File: src/rtl/serial_subtractor_if.sv
// Handshake and operand/result bundle for the bit-serial subtractor.
// The master drives start and the operands, and the slave returns status and the result.
interface serial_subtractor_if #(
    parameter int WIDTH = 8
);
    logic             start;
    logic [WIDTH-1:0] a;
    logic [WIDTH-1:0] b;
    logic             bin;
    logic             busy;
    logic             done;
    logic [WIDTH-1:0] diff;
    logic             bout;

    modport master (
        output start, a, b, bin,
        input  busy, done, diff, bout
    );

    modport slave (
        input  start, a, b, bin,
        output busy, done, diff, bout
    );
endinterface

File: src/rtl/serial_subtractor.sv
// Bit-serial unsigned subtractor computing a - b - bin, LSB first.
// One full-subtractor cell is time-shared across WIDTH clocks, with a borrow flip-flop between bits.
module serial_subtractor #(
    parameter int WIDTH = 8
) (
    input  logic                clk,
    input  logic                rst,
    serial_subtractor_if.slave  bus
);
    localparam int CW = $clog2(WIDTH + 1);

    typedef enum logic [1:0] {
        IDLE  = 2'd0,
        SHIFT = 2'd1,
        DONE  = 2'd2
    } state_t;

    state_t           state_r;
    state_t           state_s;
    logic [WIDTH-1:0] a_r;
    logic [WIDTH-1:0] b_r;
    logic             br_r;
    logic [CW-1:0]    cnt_r;
    logic [WIDTH-1:0] res_r;
    logic [WIDTH-1:0] diff_r;
    logic             bout_r;

    logic             accept_s;
    logic             last_bit_s;
    logic             d_s;
    logic             br_s;
    logic [WIDTH-1:0] res_s;

    assign accept_s   = ((state_r == IDLE) || (state_r == DONE)) && bus.start;
    assign last_bit_s = (cnt_r == CW'(WIDTH - 1));

    // Full-subtractor cell and the result shift, written to be legal for WIDTH == 1.
    always_comb begin
        d_s          = a_r[0] ^ b_r[0] ^ br_r;
        br_s         = (~a_r[0] & b_r[0]) | (~(a_r[0] ^ b_r[0]) & br_r);
        res_s        = res_r >> 1;
        res_s[WIDTH-1] = d_s;
    end

    // Next-state logic.
    always_comb begin
        state_s = state_r;
        case (state_r)
            IDLE: begin
                if (accept_s) state_s = SHIFT;
                else          state_s = IDLE;
            end
            SHIFT: begin
                if (last_bit_s) state_s = DONE;
                else            state_s = SHIFT;
            end
            DONE: begin
                if (accept_s) state_s = SHIFT;
                else          state_s = IDLE;
            end
            default: state_s = IDLE;
        endcase
    end

    // State register.
    always_ff @(posedge clk or posedge rst) begin
        if (rst) state_r <= IDLE;
        else     state_r <= state_s;
    end

    // Operand, borrow and counter registers, plus a result that is published only on entry to DONE.
    always_ff @(posedge clk or posedge rst) begin
        if (rst) begin
            a_r    <= '0;
            b_r    <= '0;
            br_r   <= 1'b0;
            cnt_r  <= '0;
            res_r  <= '0;
            diff_r <= '0;
            bout_r <= 1'b0;
        end else if (accept_s) begin
            a_r   <= bus.a;
            b_r   <= bus.b;
            br_r  <= bus.bin;
            cnt_r <= '0;
            res_r <= '0;
        end else if (state_r == SHIFT) begin
            a_r   <= a_r >> 1;
            b_r   <= b_r >> 1;
            br_r  <= br_s;
            cnt_r <= cnt_r + CW'(1);
            res_r <= res_s;
            if (last_bit_s) begin
                diff_r <= res_s;
                bout_r <= br_s;
            end
        end
    end

    assign bus.busy = (state_r == SHIFT);
    assign bus.done = (state_r == DONE);
    assign bus.diff = diff_r;
    assign bus.bout = bout_r;
endmodule

File: src/flat_wrapper.sv
// flat-port wrapper written by rule: the top's interface ports become plain ports
module serial_subtractor_flat 
#(
    parameter int WIDTH = 8
)
  (clk, rst, bus_start, bus_a, bus_b, bus_bin, bus_busy, bus_done, bus_diff, bus_bout);
  serial_subtractor_if #(.WIDTH(WIDTH)) bus_i ();
  input  logic clk;
  input  logic rst;
  input wire logic [$bits(bus_i.start)-1:0] bus_start;
  input wire logic [$bits(bus_i.a)-1:0] bus_a;
  input wire logic [$bits(bus_i.b)-1:0] bus_b;
  input wire logic [$bits(bus_i.bin)-1:0] bus_bin;
  output wire logic [$bits(bus_i.busy)-1:0] bus_busy;
  output wire logic [$bits(bus_i.done)-1:0] bus_done;
  output wire logic [$bits(bus_i.diff)-1:0] bus_diff;
  output wire logic [$bits(bus_i.bout)-1:0] bus_bout;
  assign bus_i.start = bus_start;
  assign bus_i.a = bus_a;
  assign bus_i.b = bus_b;
  assign bus_i.bin = bus_bin;
  assign bus_busy = bus_i.busy;
  assign bus_done = bus_i.done;
  assign bus_diff = bus_i.diff;
  assign bus_bout = bus_i.bout;
  serial_subtractor #(.WIDTH(WIDTH)) u_core (.clk(clk), .rst(rst), .bus(bus_i));
endmodule
File: config.mk
export PLATFORM = ihp-sg13g2
export DESIGN_NAME = serial_subtractor_flat
export DESIGN_NICKNAME = d
export VERILOG_FILES = /design/src/rtl/serial_subtractor_if.sv /design/src/rtl/serial_subtractor.sv /design/src/flat_wrapper.sv
export SDC_FILE = /design/constraint.sdc
export NUM_CORES = 1
export LEC_CHECK = 0
export BUFFER_PORTS_ARGS = -buffer_cell sg13g2_buf_2
export CELL_PAD_IN_SITES_DETAIL_PLACEMENT = 1
export CELL_PAD_IN_SITES_GLOBAL_PLACEMENT = 1
export CORE_MARGIN = 20
export CORE_UTILIZATION = 40
export DETAILED_ROUTE_END_ITERATION = 10
export HOLD_SLACK_MARGIN = 0.06
export PLACE_DENSITY_LB_ADDON = 0.25
export SLEW_MARGIN = 10
export SYNTH_ARGS = -nofsm -noshare
export SYNTH_HDL_FRONTEND = slang
export SYNTH_SLANG_ARGS = --single-unit
File: constraint.sdc
create_clock -name clk -period 0.9 [get_ports clk]
set_input_delay 0.045 -clock clk [delete_from_list [all_inputs] [get_ports clk]]
set_output_delay 0.045 -clock clk [all_outputs]
set_load 0.01 [all_outputs]
# After elaboration in Yosys (flattened, before gate mapping)
# Cells that the tools add are included.
dict set report classes {
  bitwise 8
  reduce_logical 6
  add_sub_neg 1
  n_eq_ne 3
  n_mux 13
}
# cell count
set op_table {}
lappend op_table {{8-bit two-way mux} 6}
lappend op_table {{4-bit two-way mux} 2}
lappend op_table {{4-bit by 1-bit adder with 4-bit output (second input constant)} 1}
lappend op_table {{4-bit by 3-bit == test with 1-bit output (second input constant)} 1}
lappend op_table {{2-bit case mux with 2 select lines} 1}
lappend op_table {{1-bit two-way mux} 3}
lappend op_table {{1-bit NOT} 3}
lappend op_table {{3-bit AND reduction} 1}
lappend op_table {{1-bit bitwise AND} 2}
lappend op_table {{2-bit by 1-bit == test with 1-bit output (second input constant)} 1}
lappend op_table {{2-bit == test (second input constant)} 1}
lappend op_table {{2-bit zero test} 1}
lappend op_table {{2-bit two-way mux} 1}
lappend op_table {{2-bit nonzero test} 1}
lappend op_table {{2-bit OR reduction} 1}
lappend op_table {{1-bit bitwise XOR} 2}
lappend op_table {{1-bit logical AND} 1}
lappend op_table {{1-bit logical OR} 1}
lappend op_table {{1-bit OR} 1}
dict set report word_totals {
  inputBits 20
  reg_bits 40
  out_inout_bits 11
}

# Logic depth before layout (Yosys ltp)
# Gate-level depths: netlist of run 1.
dict set report depth {
  word_depth 6
  ltp_mapped 6
  depth_no_buf 4
}

# Worst setup path after synthesis of run 1
# No wires, ideal clock.
dict set report synth_path {
  path_type {register -> register}
  startpoint {register u_core.state_r[0]}
  endpoint {register u_core.bout_r (netlist: u_core.bus.bout)}
  slack_ns -0.012
  setup_time_ns 0.122
  path_stages_with_launch 6
  path_buffers 1
  arrival_time_ns 0.790
  required_ns 0.778
  path_cell_list {dfrbpq_1 nor2b_2 nand4_1 nor2_2 buf_8 mux2_1}
}
dict set report synth_between {
  elab_chain_len 5
  elab_cells_between_ends 7
}
# item line
set synth_lines {}
lappend synth_lines {{from (decl)} serial_subtractor.sv:18} ;# state_t state_r;
lappend synth_lines {{from (signal assigned)} serial_subtractor.sv:68} ;# else state_r <= state_s;
lappend synth_lines {{2-bit == test or 2-bit zero test (tied branches)} serial_subtractor.sv:34} ;# assign accept_s = ((state_r == IDLE) || (state_r == DONE)) && bus.start;
lappend synth_lines {{1-bit logical OR} serial_subtractor.sv:34}
lappend synth_lines {{1-bit logical AND} serial_subtractor.sv:34}
lappend synth_lines {{1-bit NOT (no source line)} -}
lappend synth_lines {{3-bit AND reduction (no source line) *} -}
lappend synth_lines {{to (signal assigned)} serial_subtractor.sv:95} ;# bout_r <= br_s;
lappend synth_lines {{to (decl)} serial_subtractor.sv:26} ;# logic bout_r;
# Mark *: on every way between the ends. The rest lies on a longest branch, timed or not.
# A chain may end at the register's enable or synchronous reset.

# Worst setup path after layout of run 1
dict set report layout_path {
  startpoint {register u_core.state_r[0]}
  endpoint {register u_core.cnt_r[3]}
}
dict set report layout_between {
  elab_chain_len 4
  elab_cells_between_ends 7
}
# item line
set layout_lines {}
lappend layout_lines {{2-bit == test or 2-bit zero test (tied branches)} serial_subtractor.sv:34}
lappend layout_lines {{1-bit logical OR} serial_subtractor.sv:34}
lappend layout_lines {{1-bit logical AND} serial_subtractor.sv:34}
lappend layout_lines {{4-bit two-way mux or 2-bit nonzero test (tied branches)} -}
lappend layout_lines {{to (signal assigned)} serial_subtractor.sv:91} ;# cnt_r <= cnt_r + CW'(1);
lappend layout_lines {{to (decl)} serial_subtractor.sv:23} ;# logic [CW-1:0] cnt_r;
# Several ways; a longest one is shown, not always the timed one.

==> impl_metrics.json, run 1 <==
{
  "cts.path.max_buffers": 2,
  "ys_warn_count": 1,
  "power.leakage_nw": 184.2,
  "placed_cells": 193,
  "timing.rr.start": "u_core.state_r[0]$_DFF_PP0_",
  "detail_route.iter0.violations": 95,
  "grt_pass1_wl_mm": 9.777,
  "synth_seq_cells": 39,
  "ff2ff_setup_slack_ps": -70,
  "hold_violations": 0,
  "via_per_inst": 5.947,
  "cts-htree-levels": 3,
  "worstSetupPathType": "register to register",
  "row_count": 21,
  "yosysSeqAreaShare_pct": 65.14,
  "yosysTopAreaCell": "dfrbpq_1",
  "synth.most_common_cell": "dfrbpq_1",
  "cts_tree": "built",
  "tightest_slew_ps": 253.9,
  "grt_start_max_net_pins": 9,
  "grt_util_all_layers_pct": 5.726,
  "period_minus_slack_ps": 972.2,
  "required_ps": 1010,
  "critPathLaunch": "u_core.state_r[0]$_DFF_PP0_",
  "synthFlopType": "dfrbpq_1",
  "drv_fanout": 0,
  "maxSlewHeadroom_pct": 89.88,
  "antenna_found_initial": 0,
  "clk_pin_slew_ps": 40,
  "final_net_count": 248,
  "drt_pass1_iterations": 4,
  "die_area_mm2": 0.01579,
  "antenna_cells": 0,
  "fmaxAchievable_mhz": 1029,
  "ant_nets": 0,
  "postRouteWirelength_mm": 6.336,
  "use_metal2_pct": 15.05,
  "switching_power_w": 0.001595,
  "numCtsBuffers": 9,
  "fin_util_pct": 58.21,
  "core_mm2": 0.006782,
  "status": "finished with violations",
  "metal3_usage_pct": 8.407,
  "clk_latency_ps": 220,
  "place_hpwl_mm": 4.445,
  "yosys-top-cells-area": "dfrbpq_1 (65%), a22oi_1 (8.9%), nand2_1 (7.9%)",
  "syn_inst": 144,
  "clkSinkCount": 39,
  "endpoint_kind": "register",
  "vias": 1350,
  "peakVddDrop_uv": 15460,
  "violations": "negative setup slack",
  "crit_fanout": 2,
  "top_usage_layer": "Metal2",
  "switching_share_pct": 25.12,
  "instances_no_fill": 227,
  "wire_per_inst_um": 27.91,
  "finalCritPeriodShare_pct": 108.0,
  "cts_root_buf": "buf_4",
  "fin_ws_ps": -72.21,
  "initial_core_util_pct": 43.26,
  "synth_top_area_share_pct": 65.14,
  "worstReg2RegEnd": "u_core.cnt_r[3]$_DFFE_PP0P_",
  "num_io_pins": 31,
  "worstHoldPathType": "input pin to asynchronous set/reset pin",
  "drc": 0,
  "ys_top_cells_by_count": "dfrbpq_1 (39), nand2_1 (32), a22oi_1 (24)",
  "grt_pass1_vias": 1473,
  "arrival_ps": 1080,
  "area_growth_syn_to_layout_pct": 34.57,
  "powerDensity_mw_per_mm2": 1608,
  "nWellTaps": 0,
  "drv_cap": 0,
  "overflow": 0,
  "clock_skew_ps": 5.908,
  "die_width_um": 125.6,
  "grtUsagemetal4_pct": 0.3285,
  "port_buffers": 30,
  "ff2ff_path_depth": 6,
  "synth_cell_types": 20,
  "die_y_um": 125.6,
  "critPathLaunchType": "register",
  "pwr-share-seq_pct": 58.4,
  "intPower_w": 0.004754,
  "rsz0062_at_grt": "yes",
  "num-fill-cells": 426,
  "synth_nets": 164,
  "syn_avg_cell_area_um2": 20.37,
  "p_comb_share_pct": 29.8,
  "p_clk_share_pct": 11.8,
  "finalSetupViolations": 24,
  "maxSlewViolCount": 0,
  "drive_above_1_share_pct": 28.19,
  "gp_congestion": 0.4964,
  "cp-endpoint": "u_core.cnt_r[3]$_DFFE_PP0P_",
  "synth_area_mm2": 0.002934
}
==> placed cells by master (no fill, tap or decap) <==
cell / instances
buf_8: 7
inv_2: 1
nor2_1: 4
nand2_1: 28
inv_1: 10
dfrbpq_1: 39
buf_1: 18
buf_2: 37
a21oi_1: 1
xnor2_1: 3
o21ai_1: 1
nor2_2: 2
nand3_1: 2
mux2_1: 9
nand4_1: 1
buf_4: 11
nor2b_2: 2
nor2b_1: 2
a22oi_1: 24
a21o_1: 1
nand2_2: 4
xor2_1: 2
nand2b_1: 1
dlygate4sd3_1: 17
==> sequential cells by signal, summed over array words and instances, names as in the netlist <==
| name | count |
|---|---|
| u_core.a_r | 8 |
| u_core.b_r | 8 |
| u_core.res_r | 7 |
| u_core.bus.bout | 1 |
| u_core.bus.diff | 8 |
| u_core.br_r | 1 |
| u_core.cnt_r | 4 |
| u_core.state_r | 2 |
==> how the worst min path moves through the flow <==
stage	from	to	slack [ps]
after detailed placement	bus_b[7]	u_core.b_r[7]$_DFFE_PP0P_	240
after CTS	rst	u_core.res_r[7]$_DFFE_PP0P_	70
after global routing	rst	u_core.res_r[7]$_DFFE_PP0P_	60
after floorplan	bus_a[7]	u_core.a_r[7]$_DFFE_PP0P_	170
after global placement	bus_b[7]	u_core.b_r[7]$_DFFE_PP0P_	240
final	rst	u_core.res_r[7]$_DFFE_PP0P_	80
==> metal layers <==
metal,vias up,routed length [um],share of wire [%]
Metal4,0,157,2.5
Metal2,637,3700,58
Metal3,22,2478,39
Metal5,-,0,0
Metal1,691,-,-
==> critical path: stages, from the launching register on <==
cell and delay, ps:
dfrbpq_1 180, nor2b_2 110, nand4_1 150, nor2_2 130, buf_1 120, buf_1 90
a21o_1 80
==> metrics by stage <==
| step | TNS (ps) | cell area [um2] | total power (W) | setup slack [ps] | hold slack (ps) |
|---|---|---|---|---|---|
| finish | -841.5 | 3948 | 0.006350 | -72.21 | 75.10 |
| global route | -2634 | 3948 | 0.006682 | -125.7 | 64.94 |
| CTS | -550.9 | 3825 | 0.006100 | -61.95 | 70.09 |
| detailed placement | -1332 | 3378 | 0.005280 | -98.48 | 241.1 |
| global placement | -175.8 | 3378 | 0.005151 | -20.35 | 236.8 |
| floorplan | 0 | 2936 | 0.004603 | 7.976 | 169.8 |
==> power by group through the flow <==
stage          registers [W]  logic (W)  clock network [W]
5_1_grt              0.00377    0.00209           0.000826
2_1_floorplan        0.00369   0.000915                  0
3_3_place_gp         0.00369    0.00146                  0
6_report             0.00371    0.00189           0.000751
3_5_place_dp         0.00373    0.00155                  0
4_1_cts              0.00370    0.00163           0.000765
==> final cells by class <==
| cell class | instances | area (um2) | share of cell area [%] |
|---|---|---|---|
| sequential | 39 | 1911 | 48.39 |
| multi-input combinational | 87 | 907.2 | 22.98 |
| clock inverter | 1 | 5.443 | 0.1379 |
| inverter | 10 | 56.25 | 1.425 |
| timing repair buffer | 81 | 938.0 | 23.76 |
| clock buffer | 9 | 130.6 | 3.309 |
==> repair_timing <==
action,in CTS,in global routing
hold buffers,17,0
hold endpoints to repair,17,0
endpoints found under the setup margin,36,38
gates resized for setup,4,18
setup buffers,3,4
pin swaps,1,1
==> logic make-up after synthesis <==
| group | share of synthesized area (%) |
|---|---|
| buf+inv | 4.578 |
| xor+xnor | 2.474 |
| simple gates | 12.31 |
| mux | 5.568 |
| flops | 65.14 |
| compound gates | 9.929 |
No activity file was read; power rests on OpenSTA's default activity.
==> inputs of run 2 (changes only) <==
--- a/config.mk
+++ b/config.mk
@@ -14,5 +14,5 @@
 export HOLD_SLACK_MARGIN = 0.06
 export PLACE_DENSITY_LB_ADDON = 0.25
-export SLEW_MARGIN = 10
+export SLEW_MARGIN = 20
 export SYNTH_ARGS = -nofsm -noshare
 export SYNTH_HDL_FRONTEND = slang
==> constraint.sdc (replaced) <==
create_clock -name clk -period 0.8 [get_ports clk]
set_input_delay 0.24 -clock clk [delete_from_list [all_inputs] [get_ports clk]]
set_output_delay 0.24 -clock clk [all_outputs]
set_load 0.01 [all_outputs]
==> run 2 against run 1 <==
  * The run still ends with negative setup slack unresolved
  * Via count down 2.1%
  * Critical path depth down 1
  * Critical endpoint is now u_core.bus.diff[6]$_DFFE_PP0P_
  * Non-clock buffer count fell by 6
  * Sequential cell count stayed put
  * Maximum frequency is 4.8% lower
  * Sequential power up 13%
  * Routed wire length increased by 3.2%
==> impl_metrics.json, run 2 (same netlist as run 1, synthesis figures left out) <==
{
  "status": "finished with violations",
  "violations": "negative setup slack",
  "powerDensity_mw_per_mm2": 1975,
  "area_growth_syn_to_layout_pct": 41.93,
  "postRouteWirelength_mm": 6.536,
  "antenna_cells": 0,
  "cts_root_buf": "buf_4",
  "peakVddDrop_uv": 12840,
  "grt_pass1_wl_mm": 9.619,
  "worstHoldPathType": "input pin to register",
  "power.leakage_nw": 177.2,
  "via_per_inst": 5.982,
  "ant_nets": 0,
  "drv_cap": 0,
  "vias": 1322,
  "fin_ws_ps": -221.4,
  "numCtsBuffers": 9,
  "port_buffers": 30,
  "fmaxAchievable_mhz": 979.1,
  "finalCritPeriodShare_pct": 127.7,
  "grt_start_max_net_pins": 9,
  "critPathLaunchType": "register",
  "finalSetupViolations": 40,
  "cpPeakStageDelay_ps": 190,
  "holdWs_ps": 208.3,
  "crit_cells": 5,
  "gp_congestion": 0.5044,
  "num_io_pins": 31,
  "worstSetupPathType": "register to register",
  "final_net_count": 242,
  "rsz0062_at_grt": "yes",
  "path_buf_inv": 1,
  "cts.path.max_buffers": 2,
  "crit_fanout": 8,
  "tightest_slew_ps": 183.6,
  "row_count": 21,
  "die_width_um": 125.6,
  "drt_pass1_iterations": 4,
  "dr_wl_metal3_mm": 2.776,
  "clk_pin_slew_ps": 40,
  "wire_per_inst_um": 29.57,
  "die_y_um": 125.6,
  "crit_family": "simple AND/OR/NAND/NOR gates",
  "drc": 0,
  "cts_tree": "built",
  "place_hpwl_mm": 4.326,
  "die_area_mm2": 0.01579,
  "period_minus_slack_ps": 1021,
  "drv_fanout": 0,
  "clkSinkCount": 39,
  "overflow": 0,
  "endpoint_kind": "register",
  "drive_above_1_share_pct": 43.89,
  "core_mm2": 0.006782,
  "grt_util_all_layers_pct": 5.661,
  "final_cell_mix": "dfrbpq_1 (37), buf_2 (36), a22oi_1 (24)",
  "arrival_ps": 1120,
  "metal2_length_mm": 3.616,
  "cts-htree-levels": 3,
  "initial_core_util_pct": 43.26,
  "wl_metal4_um": 143,
  "clock_skew_ps": 6.328,
  "final_common_cell": "dfrbpq_1",
  "hold_violations": 0,
  "nWellTaps": 0,
  "ff2ff_path_depth": 5,
  "cp_cell_sequence": "nor2b_2 > nand4_1 > nor2_2 > buf_8 > mux2_1",
  "maxSlewViolCount": 0,
  "detail_route.iter0.violations": 55,
  "slowest_stage": "dfrbpq_1",
  "clk_latency_ps": 230,
  "required_ps": 900,
  "dp_slack_ps": -162.2,
  "grt_pass1_vias": 1411,
  "antenna_found_initial": 0,
  "hold_depth": 3,
  "maxSlewHeadroom_pct": 92.68
}
-- run 2: changes by cell type in the layout (fill, tap and decap cells not counted) --
cell	change
nand2_2	+17
buf_2	-1
buf_4	-1
buf_16	+5
buf_8	+10
nor2b_1	-1
dfrbpq_2	+2
dfrbpq_1	-2
buf_1	-2
nor2b_2	+1
dlygate4sd3_1	-17
nand2_1	-17
-- run 2: layout make-up --
class                   count  area, um2
multi-input cells          87      972.5
flip-flops and latches     39       1914
repair buffers             75       1085
fillers                   414       2618
clock inverters             1      5.443
clock buffers               9      130.6
inverters                  10      56.25
-- run 2: path summary, 6_finish.rpt --
path                                                   from                        endpoint  slack (ps)
worst max-delay path            u_core.state_r[0]$_DFF_PP0_  u_core.bus.diff[6]$_DFFE_PP0P_        -220
worst min-delay path                               bus_b[7]       u_core.b_r[7]$_DFFE_PP0P_         210
worst max register to register  u_core.state_r[0]$_DFF_PP0_  u_core.bus.diff[6]$_DFFE_PP0P_        -220
worst min register to register    u_core.a_r[4]$_DFFE_PP0P_       u_core.a_r[4]$_DFFE_PP0P_         290
max in group asynchronous                               rst  u_core.bus.diff[6]$_DFFE_PP0P_         290
min in group asynchronous                               rst       u_core.b_r[1]$_DFFE_PP0P_         410
-- run 2: through the flow --
step | TNS (ps) | total power [W] | area [um2] | util (%) | std cells
finish | -5732 | 0.008224 | 4164 | 61.40 | 221
global route | -8140 | 0.008595 | 4164 | 61.40 | 221
CTS | -4237 | 0.007834 | 4006 | 59.07 | 217
detailed placement | -5441 | 0.006128 | 3462 | 51.04 | 193
global placement | -4283 | 0.006016 | 3462 | 51.04 | 193
floorplan | -1462 | 0.005189 | 2941 | - | 144
-- run 2: repair_timing --
item / in CTS / in global routing
gates resized for setup: 37 / 29
setup endpoints to repair: 40 / 42
pin swaps: 19 / 9
hold buffers: 0 / 0
setup buffers: 15 / 9
-- run 2: metal layers --
metal   part of all wire, %  vias to the layer above  track usage (%)
Metal5                    0                        -                0
Metal3                   42                       24            8.633
Metal2                   55                      619            14.78
Metal1                    -                      679                -
Metal4                  2.2                        0                0
-- run 2: worst register-to-register path: stages (launching register included) --
cell and delay [ps]:
dfrbpq_1 190, nor2b_2 130, nand4_1 160, nor2_2 140
buf_8 120, mux2_1 160
-- run 2: power breakdown --
part / internal [W] / total (W) / switching [W]
clock network: 0.000416 / 0.000859 / 0.000443
logic: 0.00191 / 0.00316 / 0.00125
registers: 0.00384 / 0.00420 / 0.000363
total: 0.00616 / 0.00822 / 0.00206
==> inputs of run 3 (changes only) <==
- BUFFER_PORTS_ARGS: -buffer_cell sg13g2_buf_2 -> -buffer_cell sg13g2_buf_1
- CAP_MARGIN: default -> 20
==> run 3 against run 2 <==
  * The run still ends with negative setup slack unresolved
  * First-iteration DRC count shrank 27%
  * Non-clock buffer count fell by 10
  * Via count is 6.1% lower
  * Critical path type unchanged
  * Combinational power decreased by 37%
  * Global-route usage down 0.41 points
  * Total power is 15% lower
==> impl_metrics.json, run 3 (same netlist as run 1, synthesis figures left out) <==
{
  "status": "finished with violations",
  "violations": "negative setup slack",
  "crit_fanout": 5,
  "clock_skew_ps": 4.245,
  "clk_latency_ps": 220,
  "area_growth_syn_to_layout_pct": 26.53,
  "ant_nets": 0,
  "cts_tree": "built",
  "final_cell_mix": "buf_1 (41), dfrbpq_1 (39), nand2_1 (26)",
  "powerDensity_mw_per_mm2": 1887,
  "vias": 1242,
  "required_ps": 900,
  "num_io_pins": 31,
  "cts-htree-levels": 3,
  "port_buffers": 30,
  "finalInstanceArea_mm2": 0.003712,
  "fin_util_pct": 54.74,
  "grt_start_max_net_pins": 9,
  "drc": 0,
  "cts_root_buf": "buf_4",
  "via_per_inst": 5.886,
  "power.leakage_nw": 195.3,
  "clk_pin_slew_ps": 40,
  "overflow": 0,
  "core_mm2": 0.006782,
  "worstHoldPathType": "input pin to register",
  "final_common_cell": "buf_1",
  "drv_fanout": 0,
  "final_net_count": 232,
  "num-fill-cells": 438,
  "grt_pass1_vias": 1434,
  "antenna_found_initial": 0,
  "arrival_ps": 1080,
  "grt_pass1_wl_mm": 9.108,
  "critPathLaunchType": "register",
  "initial_core_util_pct": 43.26,
  "finalSetupViolations": 40,
  "grt_util_all_layers_pct": 5.248,
  "wire_per_inst_um": 26.31,
  "period_minus_slack_ps": 972.3,
  "antenna_cells": 0,
  "cts_hold_buf": 0,
  "tightest_slew_ps": 144.0,
  "die_width_um": 125.6,
  "die_y_um": 125.6,
  "worstSetupPathType": "register to register",
  "row_count": 21,
  "finalCritPeriodShare_pct": 121.5,
  "drt_pass1_iterations": 5,
  "endpoint_kind": "register",
  "power_w": 0.007005,
  "maxSlewViolCount": 0,
  "gp_congestion": 0.4992,
  "drive_above_1_share_pct": 20.85,
  "postRouteWirelength_mm": 5.551,
  "fmaxAchievable_mhz": 1029,
  "drv_cap": 0,
  "numCtsBuffers": 9,
  "fin_ws_ps": -172.3,
  "place_hpwl_mm": 4.308,
  "cts.path.max_buffers": 2,
  "detail_route.iter0.violations": 40,
  "dp_slack_ps": -170.7,
  "die_area_mm2": 0.01579,
  "hold_violations": 0,
  "rsz0062_at_grt": "yes",
  "nWellTaps": 0,
  "placed_cell_area_mm2": 0.003442,
  "finalSetupTns_ps": -4609,
  "clkSinkCount": 39,
  "peakVddDrop_uv": 19820,
  "maxSlewHeadroom_pct": 94.26
}
[run 3: cell types whose count changed in the layout (fill, tap and decap cells not counted), sizes merged]
cell,before,now
buf,84,74
[run 3: report_power, final]
part / internal (W) / switching [W]
Clock: 0.000416 / 0.000434
Sequential: 0.00383 / 0.000329
Combinational: 0.00104 / 0.000956
[run 3: final cells by class]
cell class	instances	area (um2)	area share [%]
clock buffer	9	130.6	3.519
clock inverter	1	5.443	0.1466
inverter	10	56.25	1.515
timing repair buffer	65	694.9	18.72
multi-input combinational	87	914.5	24.63
sequential	39	1911	51.47
[run 3: repair_timing]
item,in CTS,in global routing
endpoints found under the hold margin,0,0
gates resized for setup,19,2
endpoints found under the setup margin,41,41
pin swaps,17,1
setup buffers,4,2
[run 3: path summary, 6_finish.rpt]
kind                                             startpoint                             end  slack (ps)  cells past startpoint
min in group asynchronous                               rst  u_core.bus.diff[3]$_DFFE_PP0P_         310                      3
worst max register to register  u_core.state_r[0]$_DFF_PP0_         u_core.br_r$_DFFE_PP0P_        -170                      8
worst min-delay path                               bus_b[7]       u_core.b_r[7]$_DFFE_PP0P_         210                      3
max in group asynchronous                               rst  u_core.bus.diff[7]$_DFFE_PP0P_         340                      4
worst min register to register    u_core.a_r[3]$_DFFE_PP0P_       u_core.a_r[3]$_DFFE_PP0P_         290                      2
worst max-delay path            u_core.state_r[0]$_DFF_PP0_         u_core.br_r$_DFFE_PP0P_        -170                      8
[run 3: layer usage]
metal	vias to the layer above	GRT usage [%]	routed length, um
Metal1	657	-	-
Metal2	579	12.99	3050
Metal3	6	8.542	2482
Metal4	0	0	19
Metal5	-	0	0
[run 3: stage by stage]
stage	std cells	hold slack, ps
finish	211	208.9
global route	211	211.2
CTS	211	201.7
detailed placement	197	279.0
global placement	197	275.4
floorplan	144	266.4
[run 3: critical path: stages (launching register included)]
cell and delay (ps):
dfrbpq_1 190, nor2b_2 110, buf_2 100, buf_2 90, nor2_2 40, buf_8 80, buf_2 80, a22oi_1 90
nand2_1 60
